[src/rtl/carrier_sequencer_pkg.sv]
// Shared definitions for the sine carrier sequencer: FSM state encoding,
// default datapath widths and LUT depth.
package carrier_pkg;

    localparam int ADDR_W_DEF = 5;
    localparam int ACC_W_DEF  = 16;
    localparam int CNT_W_DEF  = 8;
    localparam int LUT_DEPTH  = 32;

    typedef enum logic [1:0] {
        IDLE = 2'd0,
        ARM  = 2'd1,
        RUN  = 2'd2,
        STOP = 2'd3
    } state_t;

endpackage

[src/rtl/carrier_sequencer_if.sv]
// Control/DAC bundle between the host register logic, the sequencer and the
// LUT/DAC pins. With CARRIER_SEQ_PHASE_EN defined a start-phase input
// (phase_ofs) is added.
interface carrier_sequencer_if
    import carrier_pkg::*;
#(
    parameter int ADDR_W = ADDR_W_DEF,
    parameter int ACC_W  = ACC_W_DEF,
    parameter int CNT_W  = CNT_W_DEF
) ();

    logic              start;
    logic              stop;
    logic [ACC_W-1:0]  fcw;
    logic [CNT_W-1:0]  burst_len;
`ifdef CARRIER_SEQ_PHASE_EN
    logic [ADDR_W-1:0] phase_ofs;
`endif
    logic [ADDR_W-1:0] address;
    logic              clk_DA;
    logic              blank_DA_n;
    logic              sync_DA_n;
    logic              period_tick;
    logic              busy;
    logic              done;

`ifdef CARRIER_SEQ_PHASE_EN
    modport master (
        output start, stop, fcw, burst_len, phase_ofs,
        input  address, clk_DA, blank_DA_n, sync_DA_n, period_tick, busy, done
    );
    modport slave (
        input  start, stop, fcw, burst_len, phase_ofs,
        output address, clk_DA, blank_DA_n, sync_DA_n, period_tick, busy, done
    );
`else
    modport master (
        output start, stop, fcw, burst_len,
        input  address, clk_DA, blank_DA_n, sync_DA_n, period_tick, busy, done
    );
    modport slave (
        input  start, stop, fcw, burst_len,
        output address, clk_DA, blank_DA_n, sync_DA_n, period_tick, busy, done
    );
`endif

endinterface

[src/rtl/carrier_sequencer_phase_acc.sv]
// Phase accumulator for the sine LUT: loadable start phase, gated advance by
// the frequency control word, carry-out marking a completed carrier period.
module carrier_phase_acc
    import carrier_pkg::*;
#(
    parameter int ADDR_W = ADDR_W_DEF,
    parameter int ACC_W  = ACC_W_DEF
) (
    input  logic              clk_i,
    input  logic              rst_i,
    input  logic              load_i,
    input  logic [ADDR_W-1:0] load_addr_i,
    input  logic              adv_i,
    input  logic [ACC_W-1:0]  fcw_i,
    output logic [ADDR_W-1:0] addr_o,
    output logic              carry_o
);

    logic [ACC_W-1:0] acc_q, acc_d;
    logic [ACC_W:0]   sum;

    assign sum     = {1'b0, acc_q} + {1'b0, fcw_i};
    assign carry_o = sum[ACC_W];
    assign addr_o  = acc_q[ACC_W-1 -: ADDR_W];

    // Next phase: load has priority over advance; otherwise hold.
    always_comb begin
        acc_d = acc_q;
        if (load_i) begin
            acc_d = {load_addr_i, {(ACC_W-ADDR_W){1'b0}}};
        end else if (adv_i) begin
            acc_d = sum[ACC_W-1:0];
        end
    end

    // Phase register.
    always_ff @(posedge clk_i) begin
        if (rst_i) begin
            acc_q <= '0;
        end else begin
            acc_q <= acc_d;
        end
    end

endmodule

[src/rtl/carrier_sequencer.sv]
// Carrier sequencer: IDLE/ARM/RUN/STOP control of the phase accumulator and
// DAC strobes. One DAC sample per two clocks; the address advances on the
// clk_DA rising cycle so the registered LUT output settles before the next
// rising edge. Optional macro CARRIER_SEQ_PHASE_EN adds a start phase input.
module carrier_sequencer
    import carrier_pkg::*;
#(
    parameter int ADDR_W = ADDR_W_DEF,
    parameter int ACC_W  = ACC_W_DEF,
    parameter int CNT_W  = CNT_W_DEF
) (
    input  logic               clk,
    input  logic               reset,
    carrier_sequencer_if.slave bus
);

    state_t            state_q, state_d;
    logic              ph_q, ph_d;
    logic              stop_pend_q, stop_pend_d;
    logic              tick_q, tick_d;
    logic [ACC_W-1:0]  fcw_q, fcw_d;
    logic [CNT_W-1:0]  burst_q, burst_d;
    logic [CNT_W-1:0]  cnt_q, cnt_d;
    logic [CNT_W:0]    cnt_inc;
    logic              acc_load, acc_adv, acc_carry;
    logic [ADDR_W-1:0] load_addr, addr;

`ifdef CARRIER_SEQ_PHASE_EN
    assign load_addr = bus.phase_ofs;
`else
    assign load_addr = '0;
`endif

    carrier_phase_acc #(
        .ADDR_W (ADDR_W),
        .ACC_W  (ACC_W)
    ) u_acc (
        .clk_i       (clk),
        .rst_i       (reset),
        .load_i      (acc_load),
        .load_addr_i (load_addr),
        .adv_i       (acc_adv),
        .fcw_i       (fcw_q),
        .addr_o      (addr),
        .carry_o     (acc_carry)
    );

    assign cnt_inc = {1'b0, cnt_q} + {{CNT_W{1'b0}}, 1'b1};

    // Next-state, latching and period bookkeeping.
    always_comb begin
        state_d     = state_q;
        ph_d        = ph_q;
        stop_pend_d = stop_pend_q;
        tick_d      = 1'b0;
        fcw_d       = fcw_q;
        burst_d     = burst_q;
        cnt_d       = cnt_q;
        acc_load    = 1'b0;
        acc_adv     = 1'b0;
        case (state_q)
            IDLE: begin
                if (bus.start) begin
                    state_d = ARM;
                end
            end
            ARM: begin
                fcw_d       = bus.fcw;
                burst_d     = bus.burst_len;
                cnt_d       = '0;
                stop_pend_d = 1'b0;
                ph_d        = 1'b1;
                acc_load    = 1'b1;
                state_d     = RUN;
            end
            RUN: begin
                ph_d    = ~ph_q;
                acc_adv = ~ph_q;
                if (bus.stop) begin
                    stop_pend_d = 1'b1;
                end
                if (acc_adv && acc_carry) begin
                    tick_d = 1'b1;
                    if (cnt_q != {CNT_W{1'b1}}) begin
                        cnt_d = cnt_inc[CNT_W-1:0];
                    end
                    // A stop arriving on the wrap edge itself ends here too.
                    if (((burst_q != '0) && (cnt_inc == {1'b0, burst_q})) ||
                        stop_pend_q || bus.stop) begin
                        state_d = STOP;
                    end
                end
                // A zero FCW never wraps, so stop cannot wait for a boundary.
                if (bus.stop && (fcw_q == '0)) begin
                    state_d = STOP;
                end
            end
            STOP: begin
                state_d = IDLE;
            end
            default: begin
                state_d = IDLE;
            end
        endcase
    end

    // Control and latched-configuration registers.
    always_ff @(posedge clk) begin
        if (reset) begin
            state_q     <= IDLE;
            ph_q        <= 1'b0;
            stop_pend_q <= 1'b0;
            tick_q      <= 1'b0;
            fcw_q       <= '0;
            burst_q     <= '0;
            cnt_q       <= '0;
        end else begin
            state_q     <= state_d;
            ph_q        <= ph_d;
            stop_pend_q <= stop_pend_d;
            tick_q      <= tick_d;
            fcw_q       <= fcw_d;
            burst_q     <= burst_d;
            cnt_q       <= cnt_d;
        end
    end

    assign bus.address     = addr;
    assign bus.clk_DA      = (state_q == RUN) && ph_q;
    assign bus.blank_DA_n  = (state_q == RUN);
    assign bus.sync_DA_n   = 1'b1;
    assign bus.period_tick = tick_q;
    assign bus.busy        = (state_q != IDLE);
    assign bus.done        = (state_q == STOP);

endmodule

[src/flat_wrapper.sv]
// flat-port wrapper written by rule: the top's interface ports become plain ports
module carrier_sequencer_flat import carrier_pkg::*;
#(
    parameter int ADDR_W = ADDR_W_DEF,
    parameter int ACC_W  = ACC_W_DEF,
    parameter int CNT_W  = CNT_W_DEF
)
  (clk, reset, bus_start, bus_stop, bus_fcw, bus_burst_len, bus_address, bus_clk_DA, bus_blank_DA_n, bus_sync_DA_n, bus_period_tick, bus_busy, bus_done);
  carrier_sequencer_if #(.ADDR_W(ADDR_W), .ACC_W(ACC_W), .CNT_W(CNT_W)) bus_i ();
  input  logic clk;
  input  logic reset;
  input wire logic [$bits(bus_i.start)-1:0] bus_start;
  input wire logic [$bits(bus_i.stop)-1:0] bus_stop;
  input wire logic [$bits(bus_i.fcw)-1:0] bus_fcw;
  input wire logic [$bits(bus_i.burst_len)-1:0] bus_burst_len;
  output wire logic [$bits(bus_i.address)-1:0] bus_address;
  output wire logic [$bits(bus_i.clk_DA)-1:0] bus_clk_DA;
  output wire logic [$bits(bus_i.blank_DA_n)-1:0] bus_blank_DA_n;
  output wire logic [$bits(bus_i.sync_DA_n)-1:0] bus_sync_DA_n;
  output wire logic [$bits(bus_i.period_tick)-1:0] bus_period_tick;
  output wire logic [$bits(bus_i.busy)-1:0] bus_busy;
  output wire logic [$bits(bus_i.done)-1:0] bus_done;
  assign bus_i.start = bus_start;
  assign bus_i.stop = bus_stop;
  assign bus_i.fcw = bus_fcw;
  assign bus_i.burst_len = bus_burst_len;
  assign bus_address = bus_i.address;
  assign bus_clk_DA = bus_i.clk_DA;
  assign bus_blank_DA_n = bus_i.blank_DA_n;
  assign bus_sync_DA_n = bus_i.sync_DA_n;
  assign bus_period_tick = bus_i.period_tick;
  assign bus_busy = bus_i.busy;
  assign bus_done = bus_i.done;
  carrier_sequencer #(.ADDR_W(ADDR_W), .ACC_W(ACC_W), .CNT_W(CNT_W)) u_core (.clk(clk), .reset(reset), .bus(bus_i));
endmodule
[config.mk]
export PLATFORM = asap7
export DESIGN_NAME = carrier_sequencer_flat
export DESIGN_NICKNAME = d
export VERILOG_FILES = /design/src/rtl/carrier_sequencer_pkg.sv /design/src/rtl/carrier_sequencer_if.sv /design/src/rtl/carrier_sequencer_phase_acc.sv /design/src/rtl/carrier_sequencer.sv /design/src/flat_wrapper.sv
export SDC_FILE = /design/constraint.sdc
export NUM_CORES = 1
export LEC_CHECK = 0
export ABC_CLOCK_PERIOD_IN_PS = 305
export BUFFER_PORTS_ARGS = -buffer_cell BUFx4_ASAP7_75t_R
export CORE_ASPECT_RATIO = 0.5
export CORE_MARGIN = 2
export CORE_UTILIZATION = 35
export CORNER = BC
export DETAILED_ROUTE_END_ITERATION = 6
export SLEW_MARGIN = 20
export SYNTH_ARGS = -nofsm -noshare
export SYNTH_HDL_FRONTEND = slang
export SYNTH_HIERARCHICAL = 1
export SYNTH_MINIMUM_KEEP_SIZE = 0
export SYNTH_SLANG_ARGS = --single-unit
[constraint.sdc]
# times in ps, capacitances in fF
create_clock -name clk -period 305 [get_ports clk]
set_input_delay 0 -clock clk [delete_from_list [all_inputs] [get_ports clk]]
set_output_delay 0 -clock clk [all_outputs]
set_load 2 [all_outputs]
==> impl_metrics.prom, run 1 <==
# TYPE chip_impl_metric gauge
chip_impl_metric{name="total_inserted_antenna_cells",unit=""} 0
chip_impl_metric{name="setup_slack",unit="ps"} -15.5
chip_impl_metric{name="mappedNetlistArea",unit="sq um"} 55.2
chip_impl_info{name="timing.setup.critical_path_class",value="flop to flop"} 1
chip_impl_metric{name="async_reset_ff_share",unit="%"} 0
chip_impl_info{name="path_cells",value="INVx1, AND2x4, FAx1, INVx1, MAJx2, MAJx2, AO21x2, AO21x2, OR4x1, AND3x1, AND2x2, AND3x4, OAI21x1, BUFx3, NAND2x1, AO21x1, AOI21x1"} 1
chip_impl_metric{name="chipHeight",unit="microns"} 12.9
chip_impl_metric{name="pwr_density_cell",unit="nW/um^2"} 11000
chip_impl_metric{name="gpl.final_weighted_congestion",unit=""} 0.563
chip_impl_info{name="timing.critical_path.max_delay_family",value="simple AND/OR/NAND/NOR gates"} 1
chip_impl_metric{name="post-route-drc-count",unit=""} 0
chip_impl_metric{name="placementRows",unit=""} 32
chip_impl_metric{name="drt-m2-wl",unit="microns"} 549
chip_impl_metric{name="post-route-min-period",unit="ps"} 321
chip_impl_info{name="critical_path.reg2reg.endpoint",value="u_core/cnt_q[3]"} 1
chip_impl_metric{name="fin_worst_hold_slack",unit="ps"} 1.01
chip_impl_info{name="min-delay-path-class",value="primary input to flop"} 1
chip_impl_metric{name="htree_levels",unit=""} 2
chip_impl_metric{name="vias",unit=""} 4374
chip_impl_info{name="synth.cells.most_frequent",value="INVx1, DFFHQNx1, OR3x1, AND2x2, OA211x2"} 1
chip_impl_info{name="critical_path.endpoint_type",value="flop"} 1
chip_impl_info{name="timing.hold.worst.start",value="bus_stop"} 1
chip_impl_metric{name="die_w",unit="microns"} 21.8
chip_impl_metric{name="cellLeakagePower",unit="uW"} 0.0471
chip_impl_metric{name="clk-insertion-delay-late",unit="ps"} 44
chip_impl_metric{name="detailed_place_hpwl",unit="microns"} 931
chip_impl_metric{name="slew-limit-headroom",unit="%"} 57.8
chip_impl_metric{name="m4RoutedLength",unit="microns"} 71
chip_impl_metric{name="synth-compound-area-share",unit="%"} 23.2
chip_impl_metric{name="worst-slew-pin-transition",unit="ps"} 135
chip_impl_metric{name="worst-endpoint-required",unit="ps"} 340
chip_impl_metric{name="grt_max_degree",unit=""} 33
chip_impl_metric{name="grt_usage",unit="%"} 5.36
chip_impl_metric{name="area_of_the_core",unit="sq um"} 153
chip_impl_metric{name="post_route_cells_drive_above_1_share",unit="%"} 43.2
chip_impl_metric{name="crit_buf_inv",unit=""} 3
chip_impl_metric{name="dr.pass1.iters",unit=""} 4
chip_impl_info{name="synth.top_cells.by_area",value="DFFHQNx1, OR3x1, OA211x2"} 1
chip_impl_metric{name="placed_cell_area",unit="sq um"} 62.0
chip_impl_metric{name="worstPathMaxFanout",unit=""} 6
chip_impl_metric{name="netlist.area_leader.share",unit="%"} 28.0
chip_impl_metric{name="yosysWarningCount",unit=""} 34
chip_impl_metric{name="first_global_vias",unit=""} 4094
chip_impl_info{name="outcome",value="finished, violations left"} 1
chip_impl_metric{name="die-area",unit="sq um"} 280
chip_impl_info{name="violations",value="negative setup slack"} 1
chip_impl_metric{name="postSynthAreaPerCell",unit="sq um"} 0.117
chip_impl_metric{name="r2r_slack",unit="ps"} -16
chip_impl_metric{name="global_route.overflow_total",unit=""} 0
chip_impl_metric{name="critPathArrivalTime",unit="ps"} 356
chip_impl_metric{name="layout.cells.non_filler",unit=""} 634
chip_impl_metric{name="io_buffers",unit=""} 37
chip_impl_info{name="synth_most_common_cell",value="INVx1"} 1
chip_impl_metric{name="routed-wl-m3",unit="microns"} 594
chip_impl_metric{name="finalClockSkew",unit="ps"} 2.59
chip_impl_metric{name="drt_first_iter_violations",unit=""} 109
chip_impl_metric{name="cts.path.max_buffers",unit=""} 2
chip_impl_metric{name="final-max-slew-violation-count",unit=""} 0
chip_impl_metric{name="ioPinCount",unit=""} 39
chip_impl_metric{name="maxCapViolations",unit=""} 0
chip_impl_metric{name="finish.instance_area",unit="sq um"} 66.0
chip_impl_info{name="worstReg2RegStart",value="u_core/u_acc/acc_q[0]"} 1
chip_impl_metric{name="initial_core_utilization",unit="%"} 36.1
chip_impl_info{name="critical_path.startpoint_type",value="flop"} 1
chip_impl_metric{name="yosysSeqAreaShare",unit="%"} 28.0
chip_impl_metric{name="detail_route.wirelength",unit="microns"} 1250
chip_impl_info{name="tritoncts_clock_tree",value="built"} 1
chip_impl_metric{name="share_of_the_synthesized_netlist_area_taken_by_xor_and_xnor_gates",unit="%"} 10.3
chip_impl_metric{name="cts-buffers-inserted",unit=""} 5
chip_impl_metric{name="max-vdd-ir-drop",unit="mV"} 2.54
chip_impl_metric{name="yosys.area_share.adder",unit="%"} 1.32
chip_impl_metric{name="layout-area-overhead-vs-synth",unit="%"} 19.5
chip_impl_info{name="cts.root.buffer_cell",value="BUFx4"} 1
chip_impl_metric{name="vias_per_cell",unit=""} 6.90
chip_impl_metric{name="routedWlPerCell",unit="microns"} 1.98
chip_impl_info{name="worst_hold_path.endpoint",value="u_core/stop_pend_q"} 1
chip_impl_metric{name="synth_cell_type_count",unit=""} 38
chip_impl_metric{name="post-place-ws",unit="ps"} -14.1
chip_impl_info{name="startpoint",value="u_core/u_acc/acc_q[0]"} 1
chip_impl_metric{name="worst-r2r-cell-count",unit=""} 17
chip_impl_metric{name="dp_cells",unit=""} 583
chip_impl_metric{name="final_core_utilization",unit="%"} 43.1
chip_impl_metric{name="timing.fmax",unit="GHz"} 3.12
chip_impl_metric{name="final_antenna_net_count",unit=""} 0
chip_impl_info{name="synth_comb_area_leader",value="simple AND/OR/NAND/NOR gates"} 1
chip_impl_info{name="rsz0062_at_grt",value="yes"} 1
chip_impl_metric{name="yosys_register_bits",unit=""} 53
chip_impl_metric{name="finalHoldViolations",unit=""} 0
chip_impl_metric{name="worst_setup_hold_path_clk_slew",unit="ps"} 22
chip_impl_metric{name="syn_inst",unit=""} 471
chip_impl_metric{name="yosys.area_share.simple",unit="%"} 26.9
chip_impl_info{name="critical_path.slowest_cell",value="DFFHQNx1"} 1
chip_impl_metric{name="clock_sinks",unit=""} 53
chip_impl_info{name="synthFlopType",value="DFFHQNx1"} 1
chip_impl_metric{name="timing.final.setup_violations",unit=""} 8
chip_impl_metric{name="num-nets-final",unit=""} 599
chip_impl_metric{name="layout_worst_path_cycle_share",unit="%"} 105
chip_impl_metric{name="worst_path_largest_cell_delay",unit="ps"} 42
chip_impl_metric{name="global_route_wire_length_before_repair",unit="microns"} 2000
chip_impl_metric{name="holdPathStages",unit=""} 5
chip_impl_info{name="synth_largest_area_cell",value="DFFHQNx1"} 1
==> how the worst max path moves through the flow <==
stage / cells past startpoint / end
floorplan: 16 / u_core/cnt_q[2]
global placement: 17 / u_core/cnt_q[3]
detailed placement: 17 / u_core/cnt_q[3]
CTS: 17 / u_core/cnt_q[3]
global route: 17 / u_core/cnt_q[3]
finish: 17 / u_core/cnt_q[3]
==> logic make-up after synthesis <==
group | after synthesis
XOR/XNOR | 35
flip-flops | 53
other | 2
AO/OA/AOI/OAI | 112
AND/OR/NAND/NOR | 163
adder cells (fa/ha/maj) | 5
buffers and inverters | 101
==> power breakdown <==
part | total [uW] | switching, uW | internal [uW]
Combinational | 268 | 125 | 143
Clock | 140 | 88.2 | 52.0
Sequential | 316 | 20.3 | 296
Total | 724 | 233 | 491
==> metrics by stage <==
| stage | power [uW] | setup TNS (ps) |
|---|---|---|
| after floorplan | 531 | -108 |
| after global placement | 581 | -34.3 |
| after detailed placement | 582 | -55.0 |
| after CTS | 723 | -52.2 |
| after global routing | 744 | -149 |
| final | 724 | -59.0 |
==> placed cells by master (no fill, tap or decap), types with 11 or more instances in the layout <==
cell type | Yosys | routed
BUFx3 | 0 | 40
NAND2x1 | 25 | 25
AO21x1 | 23 | 22
OR3x1 | 42 | 42
BUFx2 | 26 | 42
NOR2x1 | 11 | 11
AO32x1 | 12 | 12
BUFx4 | 0 | 42
AND2x2 | 30 | 28
OA211x2 | 30 | 30
OA21x2 | 11 | 11
AND3x1 | 22 | 21
XNOR2x2 | 21 | 21
INVx1 | 71 | 70
DFFHQNx1 | 53 | 53
==> area by class of cell <==
class,instances,area [sq um]
multi-input combinational,315,34.4
clock buffer,7,0.700
fill,813,87.0
tie,6,0.262
tap,64,1.87
inverter,71,3.12
sequential,53,15.5
timing repair buffer,118,10.3
==> repair_timing <==
| item | in CTS | in global routing |
|---|---|---|
| pin swaps | 4 | 0 |
| endpoints found under the setup margin | 8 | 8 |
| setup buffers | 3 | 0 |
| endpoints found under the hold margin | 35 | 0 |
| hold buffers | 41 | 0 |
| resized for setup | 1 | 0 |
==> registers in the layout, indices dropped and copies added, names as in the netlist <==
signal                  count
u_core/ph_q                 1
u_core/cnt_q                8
u_core/state_q              2
u_core/bus.period_tick      1
u_core/fcw_q               16
u_core/stop_pend_q          1
u_core/burst_q              8
u_core/u_acc/acc_q         16
==> per-layer routing <==
metal | vias to the layer above | global-route usage (%) | share of wire (%)
M7 | - | 0 | 0
M6 | 0 | 0 | 0
M5 | 0 | 1.28 | 3.0
M4 | 39 | 0.971 | 5.7
M3 | 164 | 10.9 | 47
M2 | 2380 | 12.6 | 44
M1 | 1791 | - | -
==> worst min-delay path: cells and delay by family <==
kind	cells	cell delay, ps
and+or+nand+nor	1	13
buffers and inverters	2	23
AOI/OAI and AO/OA	2	22
No activity file was read; power rests on OpenSTA's default activity.
==> run 2, diff against run 1 <==
--- a/config.mk
+++ b/config.mk
@@ -5,7 +5,7 @@
 export SDC_FILE = /design/constraint.sdc
 export NUM_CORES = 1
 export LEC_CHECK = 0
-export ABC_CLOCK_PERIOD_IN_PS = 305
+export ABC_CLOCK_PERIOD_IN_PS = 330
 export BUFFER_PORTS_ARGS = -buffer_cell BUFx4_ASAP7_75t_R
 export CORE_ASPECT_RATIO = 0.5
 export CORE_MARGIN = 2
==> constraint.sdc (replaced) <==
# times in ps, capacitances in fF
create_clock -name clk -period 330 [get_ports clk]
set_input_delay 0 -clock clk [delete_from_list [all_inputs] [get_ports clk]]
set_output_delay 0 -clock clk [all_outputs]
set_load 2 [all_outputs]
==> run 2 against run 1 <==
Effect of this change: the run now ends clean; sequential power is 7.3% lower; sequential share of layout area up 0.84 points; clock skew is 0.32 ps higher; routed wire length down 3.9%; via count fell by 2.2%; sequential cell count did not move; die area did not move; hold slack improved by 1.7 ps.
==> impl_metrics.prom, run 2 (same netlist as run 1, synthesis figures left out) <==
# TYPE chip_impl_metric gauge
chip_impl_metric{name="r2r_slack",unit="ps"} 5
chip_impl_metric{name="cts.path.max_buffers",unit=""} 2
chip_impl_metric{name="timing.fmax",unit="GHz"} 3.07
chip_impl_info{name="timing.hold.worst.start",value="bus_burst_len[6]"} 1
chip_impl_metric{name="power.switching_fraction",unit="%"} 32.0
chip_impl_metric{name="post-route-min-period",unit="ps"} 325
chip_impl_info{name="mostFrequentLayoutCell",value="INVx1"} 1
chip_impl_metric{name="power.clock.fraction",unit="%"} 19.4
chip_impl_metric{name="io_buffers",unit=""} 37
chip_impl_metric{name="routedWlPerCell",unit="microns"} 1.98
chip_impl_info{name="critical_path.startpoint_type",value="flop"} 1
chip_impl_metric{name="setup_slack",unit="ps"} 4.62
chip_impl_metric{name="clk-insertion-delay-late",unit="ps"} 45
chip_impl_metric{name="gpl.final_weighted_congestion",unit=""} 0.554
chip_impl_info{name="path_cells",value="INVx1, AND2x4, FAx1, INVx1, MAJx2, MAJx2, AO21x2, AO21x2, OR4x1, AND3x1, AND2x2, AND3x4, OAI21x1, BUFx3, NAND2x1, AO21x1, AOI21x1"} 1
chip_impl_metric{name="worst_setup_hold_path_clk_slew",unit="ps"} 22
chip_impl_metric{name="detailed_place_hpwl",unit="microns"} 905
chip_impl_info{name="critical_path.slowest_cell",value="DFFHQNx1"} 1
chip_impl_metric{name="seqPwrFrac",unit="%"} 44.8
chip_impl_metric{name="layout_worst_path_cycle_share",unit="%"} 98.6
chip_impl_metric{name="critPathArrivalTime",unit="ps"} 360
chip_impl_metric{name="htree_levels",unit=""} 2
chip_impl_metric{name="chipHeight",unit="microns"} 12.9
chip_impl_metric{name="worst-r2r-cell-count",unit=""} 17
chip_impl_info{name="rsz0062_at_grt",value="yes"} 1
chip_impl_metric{name="slew-limit-headroom",unit="%"} 60.5
chip_impl_info{name="worst_hold_path.endpoint",value="u_core/burst_q[6]"} 1
chip_impl_metric{name="grt_max_degree",unit=""} 33
chip_impl_info{name="layout_common_cells",value="INVx1, DFFHQNx1, BUFx4, OR3x1, BUFx2"} 1
chip_impl_metric{name="vias_per_cell",unit=""} 7.03
chip_impl_metric{name="holdPathStages",unit=""} 4
chip_impl_metric{name="maxCapViolations",unit=""} 0
chip_impl_metric{name="cts_resized",unit=""} 0
chip_impl_metric{name="internal_power",unit="uW"} 444
chip_impl_metric{name="worst-slew-pin-transition",unit="ps"} 127
chip_impl_info{name="cts.root.buffer_cell",value="BUFx4"} 1
chip_impl_metric{name="finalHoldViolations",unit=""} 0
chip_impl_metric{name="power.share.combinational",unit="%"} 35.8
chip_impl_info{name="outcome",value="complete, no violations"} 1
chip_impl_metric{name="initial_core_utilization",unit="%"} 36.1
chip_impl_metric{name="area_of_the_core",unit="sq um"} 153
chip_impl_metric{name="cellLeakagePower",unit="uW"} 0.0441
chip_impl_metric{name="post_route_cells_drive_above_1_share",unit="%"} 40.4
chip_impl_info{name="critical_path.endpoint_type",value="flop"} 1
chip_impl_metric{name="die_w",unit="microns"} 21.8
chip_impl_metric{name="num-nets-final",unit=""} 573
chip_impl_metric{name="layout-area-overhead-vs-synth",unit="%"} 15.4
chip_impl_info{name="critical_path.reg2reg.endpoint",value="u_core/cnt_q[3]"} 1
chip_impl_metric{name="post-route-drc-count",unit=""} 0
chip_impl_metric{name="total_negative_slack_for_setup_checks",unit="ps"} 0
chip_impl_metric{name="grt_usage",unit="%"} 5.32
chip_impl_info{name="tritoncts_clock_tree",value="built"} 1
chip_impl_metric{name="worst_path_largest_cell_delay",unit="ps"} 42
chip_impl_metric{name="worst-endpoint-required",unit="ps"} 365
chip_impl_metric{name="finalClockSkew",unit="ps"} 2.91
chip_impl_metric{name="final_antenna_net_count",unit=""} 0
chip_impl_metric{name="post-place-ws",unit="ps"} 6.18
chip_impl_metric{name="global_route.overflow_total",unit=""} 0
chip_impl_metric{name="pwr_density_cell",unit="nW/um^2"} 10300
chip_impl_metric{name="dr.pass1.iters",unit=""} 4
chip_impl_metric{name="num-fill-cells",unit=""} 769
chip_impl_metric{name="first_global_vias",unit=""} 4105
chip_impl_metric{name="ioPinCount",unit=""} 39
chip_impl_metric{name="total_inserted_antenna_cells",unit=""} 0
chip_impl_metric{name="detail_route.wirelength",unit="microns"} 1210
chip_impl_info{name="timing.setup.critical_path_class",value="flop to flop"} 1
chip_impl_metric{name="clock_sinks",unit=""} 53
chip_impl_metric{name="die-area",unit="sq um"} 280
chip_impl_info{name="worstReg2RegStart",value="u_core/u_acc/acc_q[0]"} 1
chip_impl_metric{name="timing.final.setup_violations",unit=""} 0
chip_impl_metric{name="vias",unit=""} 4276
chip_impl_metric{name="worstPathMaxFanout",unit=""} 6
chip_impl_metric{name="placementRows",unit=""} 32
chip_impl_metric{name="cts-buffers-inserted",unit=""} 5
chip_impl_info{name="largestRegisters",value="u_core/fcw_q: 16 flops, u_core/u_acc/acc_q: 16 flops"} 1
chip_impl_metric{name="drt_first_iter_violations",unit=""} 124
chip_impl_metric{name="p_switching",unit="uW"} 209
chip_impl_metric{name="max-vdd-ir-drop",unit="mV"} 2.51
chip_impl_metric{name="final-max-slew-violation-count",unit=""} 0
chip_impl_metric{name="global_route_wire_length_before_repair",unit="microns"} 1980
chip_impl_info{name="min-delay-path-class",value="primary input to flop"} 1
[run 2: worst max-delay path by stage]
stage,startpoint,endpoint,depth (start not counted),slack [ps]
after floorplan,u_core/fcw_q[0],u_core/cnt_q[2],16,4
after global placement,u_core/u_acc/acc_q[0],u_core/cnt_q[3],17,9
after detailed placement,u_core/u_acc/acc_q[0],u_core/cnt_q[3],17,6
after CTS,u_core/u_acc/acc_q[0],u_core/cnt_q[3],17,4
after global routing,u_core/fcw_q[0],u_core/cnt_q[3],17,-2
final,u_core/u_acc/acc_q[0],u_core/cnt_q[3],17,5
[run 2: repair_timing]
| item | in CTS | in global routing |
|---|---|---|
| setup buffers | 0 | 2 |
| endpoints found under the hold margin | 39 | 0 |
| hold buffers | 37 | 0 |
| endpoints found under the setup margin | 0 | 1 |
[run 2: power by group through the flow]
stage | registers (uW) | clock network, uW | logic (uW)
after global routing | 295 | 135 | 245
after CTS | 294 | 128 | 234
after global placement | 303 | 0 | 223
after detailed placement | 303 | 0 | 224
final | 293 | 127 | 234
after floorplan | 298 | 0 | 193
[run 2: routing by layer]
metal | wire length [microns] | vias up | global-route usage (%) | share of wire (%)
M7 | 0 | - | 0 | 0
M6 | 0 | 0 | 0 | 0
M5 | 44 | 0 | 1.50 | 3.7
M4 | 78 | 38 | 1.25 | 6.5
M3 | 562 | 199 | 10.4 | 47
M2 | 519 | 2298 | 12.6 | 43
M1 | - | 1741 | - | -
[run 2: through the flow]
step | util (%) | power (uW) | hold slack, ps | cell area, sq um | std cells
floorplan | - | 490 | 9.08 | 55.6 | 475
global placement | 39.3 | 526 | 25.1 | 60.2 | 562
detailed placement | 39.3 | 527 | 25.3 | 60.2 | 562
CTS | 41.5 | 656 | 0.989 | 63.6 | 606
global route | 41.7 | 675 | 1.28 | 63.7 | 608
finish | 41.7 | 654 | 2.71 | 63.7 | 608
[run 2: layout make-up]
type	count	area (sq um)	share of cell area (%)
Multi-Input combinational cell	315	34.3	53.8
Sequential cell	53	15.5	24.2
Timing Repair Buffer	92	8.05	12.6
Inverter	71	3.12	4.89
Tap cell	64	1.87	2.93
Clock buffer	7	0.700	1.10
Tie cell	6	0.262	0.412
[run 2: critical path: cells and delay by family (launching register included)]
| family | cells | cell delay [ps] |
|---|---|---|
| AO/OA/AOI/OAI | 5 | 72 |
| adder cells (fa/ha/maj) | 3 | 61 |
| buffers and inverters | 3 | 41 |
| flip-flops | 1 | 42 |
| AND/OR/NAND/NOR | 6 | 98 |
==> run 3, diff against run 2 <==
--- a/config.mk
+++ b/config.mk
@@ -15,6 +15,4 @@
 export SLEW_MARGIN = 20
 export SYNTH_ARGS = -nofsm -noshare
 export SYNTH_HDL_FRONTEND = slang
-export SYNTH_HIERARCHICAL = 1
-export SYNTH_MINIMUM_KEEP_SIZE = 0
 export SYNTH_SLANG_ARGS = --single-unit
==> run 3 against run 2 <==
Effect of this change: register-to-register slack better by 37 ps; largest power group unchanged; sequential power up 8.9%; worst setup slack better by 37 ps; clock skew up 1.3 ps; count of clock-buffer cells in the layout down 2; largest cell class unchanged; critical endpoint is now u_core.cnt_q[2]; non-clock buffer count up 10; utilization down 0.38 points; highest routed layer unchanged; die area down 0.99%; total power up 4.2%; critical path type unchanged.
==> impl_metrics.prom, run 3 <==
# TYPE chip_impl_metric gauge
chip_impl_metric{name="dr.pass1.iters",unit=""} 4
chip_impl_metric{name="layout-area-overhead-vs-synth",unit="%"} 14.8
chip_impl_info{name="critical_path.slowest_cell",value="DFFHQNx1"} 1
chip_impl_metric{name="global_route_wire_length_before_repair",unit="microns"} 1850
chip_impl_metric{name="dp_cells",unit=""} 511
chip_impl_metric{name="num-nets-final",unit=""} 542
chip_impl_metric{name="postSynthNetCount",unit=""} 472
chip_impl_info{name="cts.root.buffer_cell",value="BUFx4"} 1
chip_impl_metric{name="drt_first_iter_violations",unit=""} 150
chip_impl_metric{name="cellLeakagePower",unit="uW"} 0.0417
chip_impl_metric{name="cts_resized",unit=""} 0
chip_impl_metric{name="final_antenna_net_count",unit=""} 0
chip_impl_metric{name="routedWlPerCell",unit="microns"} 2.00
chip_impl_metric{name="detail_route.wirelength",unit="microns"} 1160
chip_impl_metric{name="post-route-min-period",unit="ps"} 288
chip_impl_metric{name="power.clock.fraction",unit="%"} 20.3
chip_impl_metric{name="pwr_density_cell",unit="nW/um^2"} 10900
chip_impl_metric{name="internal_power",unit="uW"} 450
chip_impl_metric{name="worst-endpoint-required",unit="ps"} 367
chip_impl_metric{name="worst_path_largest_cell_delay",unit="ps"} 56
chip_impl_metric{name="clock_sinks",unit=""} 53
chip_impl_metric{name="timing.final.setup_violations",unit=""} 0
chip_impl_metric{name="yosysSeqAreaShare",unit="%"} 28.4
chip_impl_metric{name="gpl.final_weighted_congestion",unit=""} 0.534
chip_impl_metric{name="routed-wl-m3",unit="microns"} 544
chip_impl_metric{name="layout.cells.non_filler",unit=""} 578
chip_impl_metric{name="layout_worst_path_cycle_share",unit="%"} 87.4
chip_impl_info{name="largestRegisters",value="u_core.fcw_q: 16 flops, u_core.u_acc.acc_q: 16 flops"} 1
chip_impl_info{name="path_cells",value="NOR2x1, FAx1, MAJx2, MAJx2, OR3x1, AOI21x1, OA211x2, OR3x4, AOI21x1"} 1
chip_impl_metric{name="m4RoutedLength",unit="microns"} 74
chip_impl_metric{name="post_route_cells_drive_above_1_share",unit="%"} 44.2
chip_impl_metric{name="sequential_cell_area",unit="sq um"} 15.5
chip_impl_metric{name="max-vdd-ir-drop",unit="mV"} 2.46
chip_impl_info{name="synth.cells.most_frequent",value="DFFHQNx1, NAND2x1, OA211x2, INVx1, BUFx2"} 1
chip_impl_info{name="timing.setup.critical_path_class",value="flop to flop"} 1
chip_impl_metric{name="worst-slew-pin-transition",unit="ps"} 93.8
chip_impl_metric{name="finalHoldViolations",unit=""} 0
chip_impl_metric{name="synth_cell_type_count",unit=""} 38
chip_impl_metric{name="vias",unit=""} 4153
chip_impl_metric{name="grt_max_degree",unit=""} 28
chip_impl_metric{name="detailed_place_hpwl",unit="microns"} 864
chip_impl_metric{name="global_route.overflow_total",unit=""} 0
chip_impl_metric{name="seqPwrFrac",unit="%"} 46.8
chip_impl_info{name="min-delay-path-class",value="primary input to flop"} 1
chip_impl_metric{name="power.share.combinational",unit="%"} 32.9
chip_impl_metric{name="post-route-drc-count",unit=""} 0
chip_impl_metric{name="post-place-ws",unit="ps"} 43.2
chip_impl_info{name="synth.top_cells.by_area",value="DFFHQNx1, OA211x2, NAND2x1"} 1
chip_impl_metric{name="setup_slack",unit="ps"} 41.7
chip_impl_metric{name="htree_levels",unit=""} 2
chip_impl_metric{name="p_switching",unit="uW"} 232
chip_impl_metric{name="multi_input_area",unit="sq um"} 34.2
chip_impl_metric{name="first_global_vias",unit=""} 3857
chip_impl_info{name="mostFrequentLayoutCell",value="BUFx2"} 1
chip_impl_info{name="synth_most_common_cell",value="DFFHQNx1"} 1
chip_impl_metric{name="yosys_register_bits",unit=""} 53
chip_impl_metric{name="die-area",unit="sq um"} 278
chip_impl_metric{name="cts.path.max_buffers",unit=""} 2
chip_impl_metric{name="holdPathStages",unit=""} 4
chip_impl_metric{name="chipHeight",unit="microns"} 12.8
chip_impl_metric{name="mappedNetlistArea",unit="sq um"} 54.5
chip_impl_metric{name="die_w",unit="microns"} 21.6
chip_impl_info{name="tritoncts_clock_tree",value="built"} 1
chip_impl_info{name="critical_path.startpoint_type",value="flop"} 1
chip_impl_metric{name="worst_setup_hold_path_clk_slew",unit="ps"} 27
chip_impl_metric{name="finalClockSkew",unit="ps"} 4.23
chip_impl_metric{name="postSynthAreaPerCell",unit="sq um"} 0.123
chip_impl_metric{name="placementRows",unit=""} 32
chip_impl_metric{name="power.switching_fraction",unit="%"} 34.0
chip_impl_metric{name="grt_usage",unit="%"} 5.10
chip_impl_metric{name="vias_per_cell",unit=""} 7.19
chip_impl_metric{name="slew-limit-headroom",unit="%"} 70.7
chip_impl_metric{name="initial_core_utilization",unit="%"} 35.9
chip_impl_metric{name="clk-insertion-delay-late",unit="ps"} 47
chip_impl_metric{name="worstPathMaxFanout",unit=""} 12
chip_impl_metric{name="total_inserted_antenna_cells",unit=""} 0
chip_impl_metric{name="async_reset_ff_share",unit="%"} 0
chip_impl_metric{name="area_of_the_core",unit="sq um"} 152
chip_impl_metric{name="worst-r2r-cell-count",unit=""} 9
chip_impl_metric{name="num-fill-cells",unit=""} 768
chip_impl_metric{name="final-max-slew-violation-count",unit=""} 0
chip_impl_metric{name="cts_setup_buffers",unit=""} 0
chip_impl_metric{name="netlist.area_leader.share",unit="%"} 28.4
chip_impl_metric{name="timing.fmax",unit="GHz"} 3.47
chip_impl_metric{name="yosysWarningCount",unit=""} 1
chip_impl_metric{name="cts-buffers-inserted",unit=""} 5
chip_impl_info{name="synthFlopType",value="DFFHQNx1"} 1
chip_impl_metric{name="total_negative_slack_for_setup_checks",unit="ps"} 0
chip_impl_info{name="critical_path.endpoint_type",value="flop"} 1
chip_impl_metric{name="maxCapViolations",unit=""} 0
chip_impl_metric{name="ioPinCount",unit=""} 39
chip_impl_metric{name="syn_inst",unit=""} 443
chip_impl_metric{name="critPathArrivalTime",unit="ps"} 325
chip_impl_metric{name="io_buffers",unit=""} 37
chip_impl_info{name="synth_largest_area_cell",value="DFFHQNx1"} 1
chip_impl_info{name="rsz0062_at_grt",value="no"} 1
chip_impl_info{name="layout_common_cells",value="BUFx2, DFFHQNx1, BUFx4"} 1
chip_impl_info{name="outcome",value="complete, no violations"} 1
chip_impl_metric{name="drt-m2-wl",unit="microns"} 500
-- run 3: changes by cell type after synthesis, moves of 7 or more --
cell | before | now
XNOR2x1 | 7 | 0
BUFx2 | 26 | 33
NAND2x1 | 25 | 40
XNOR2x2 | 21 | 14
INVx1 | 71 | 36
AO22x1 | 8 | 1
OA211x2 | 30 | 37
NOR2x1 | 11 | 18
OR3x1 | 42 | 31
AND2x2 | 30 | 13
XOR2x2 | 7 | 17
AO32x1 | 12 | 2
-- run 3: through the flow --
| step | instance area (sq um) | hold WS (ps) | power (uW) | util (%) |
|---|---|---|---|---|
| global placement | 57.4 | 18.0 | 533 | 37.9 |
| CTS | 62.6 | 3.11 | 685 | 41.3 |
| finish | 62.6 | 3.89 | 681 | 41.3 |
| detailed placement | 57.4 | 18.0 | 534 | 37.9 |
| floorplan | 54.5 | 2.62 | 504 | - |
| global route | 62.6 | 2.99 | 703 | 41.3 |
-- run 3: worst max-delay path, delay by kind of cell, from the launching register on --
kind                     cells  cell delay [ps]
AND/OR/NAND/NOR              3               81
adder cells (fa/ha/maj)      3               69
AO/OA/AOI/OAI                3               69
flip-flops                   1               56
-- run 3: routing by layer --
layer / track usage [%] / vias to the layer above / share of wire (%)
M7: 0 / - / 0
M2: 12.0 / 2262 / 43
M4: 1.30 / 37 / 6.4
M3: 9.93 / 172 / 47
M6: 0 / 0 / 0
M1: - / 1682 / -
M5: 1.44 / 0 / 3.4
-- run 3: repair_timing --
| item | CTS | global route |
|---|---|---|
| hold buffers | 59 | 0 |
| setup endpoints to repair | 0 | 0 |
| hold endpoints to repair | 31 | 0 |
-- run 3: cells by family (layout without fill, tap and decap cells) --
logic type,count (synthesis),count (layout),synth area share [%]
AO/OA/AOI/OAI,108,108,22.8
XOR/XNOR,31,31,9.12
adder cells (fa/ha/maj),11,11,2.78
buffers and inverters,75,146,8.80
flip-flops,53,53,28.4
other,1,1,0.0803
AND/OR/NAND/NOR,164,164,28.1
-- run 3: cell type report --
| cell class | count | share of cell area [%] |
|---|---|---|
| multi-input cells | 314 | 54.7 |
| flip-flops and latches | 53 | 24.7 |
| repair buffers | 102 | 13.7 |
| well taps | 64 | 2.98 |
| inverters | 36 | 2.52 |
| clock buffers | 5 | 0.815 |
| clock inverters | 3 | 0.513 |
| tie cells | 1 | 0.0699 |
-- run 3: power by group through the flow --
| stage | sequential, uW | clock, uW | combinational (uW) |
|---|---|---|---|
| floorplan | 307 | 0 | 197 |
| global route | 321 | 148 | 234 |
| global placement | 329 | 0 | 205 |
| CTS | 319 | 141 | 225 |
| finish | 319 | 138 | 224 |
| detailed placement | 329 | 0 | 205 |
-- run 3: final timing paths --
check | startpoint | end | slack (ps)
max | u_core.fcw_q[0] | u_core.cnt_q[2] | 42
min | bus_burst_len[4] | u_core.burst_q[4] | 4
max reg2reg | u_core.fcw_q[0] | u_core.cnt_q[2] | 42
min reg2reg | u_core.cnt_q[3] | u_core.cnt_q[3] | 51
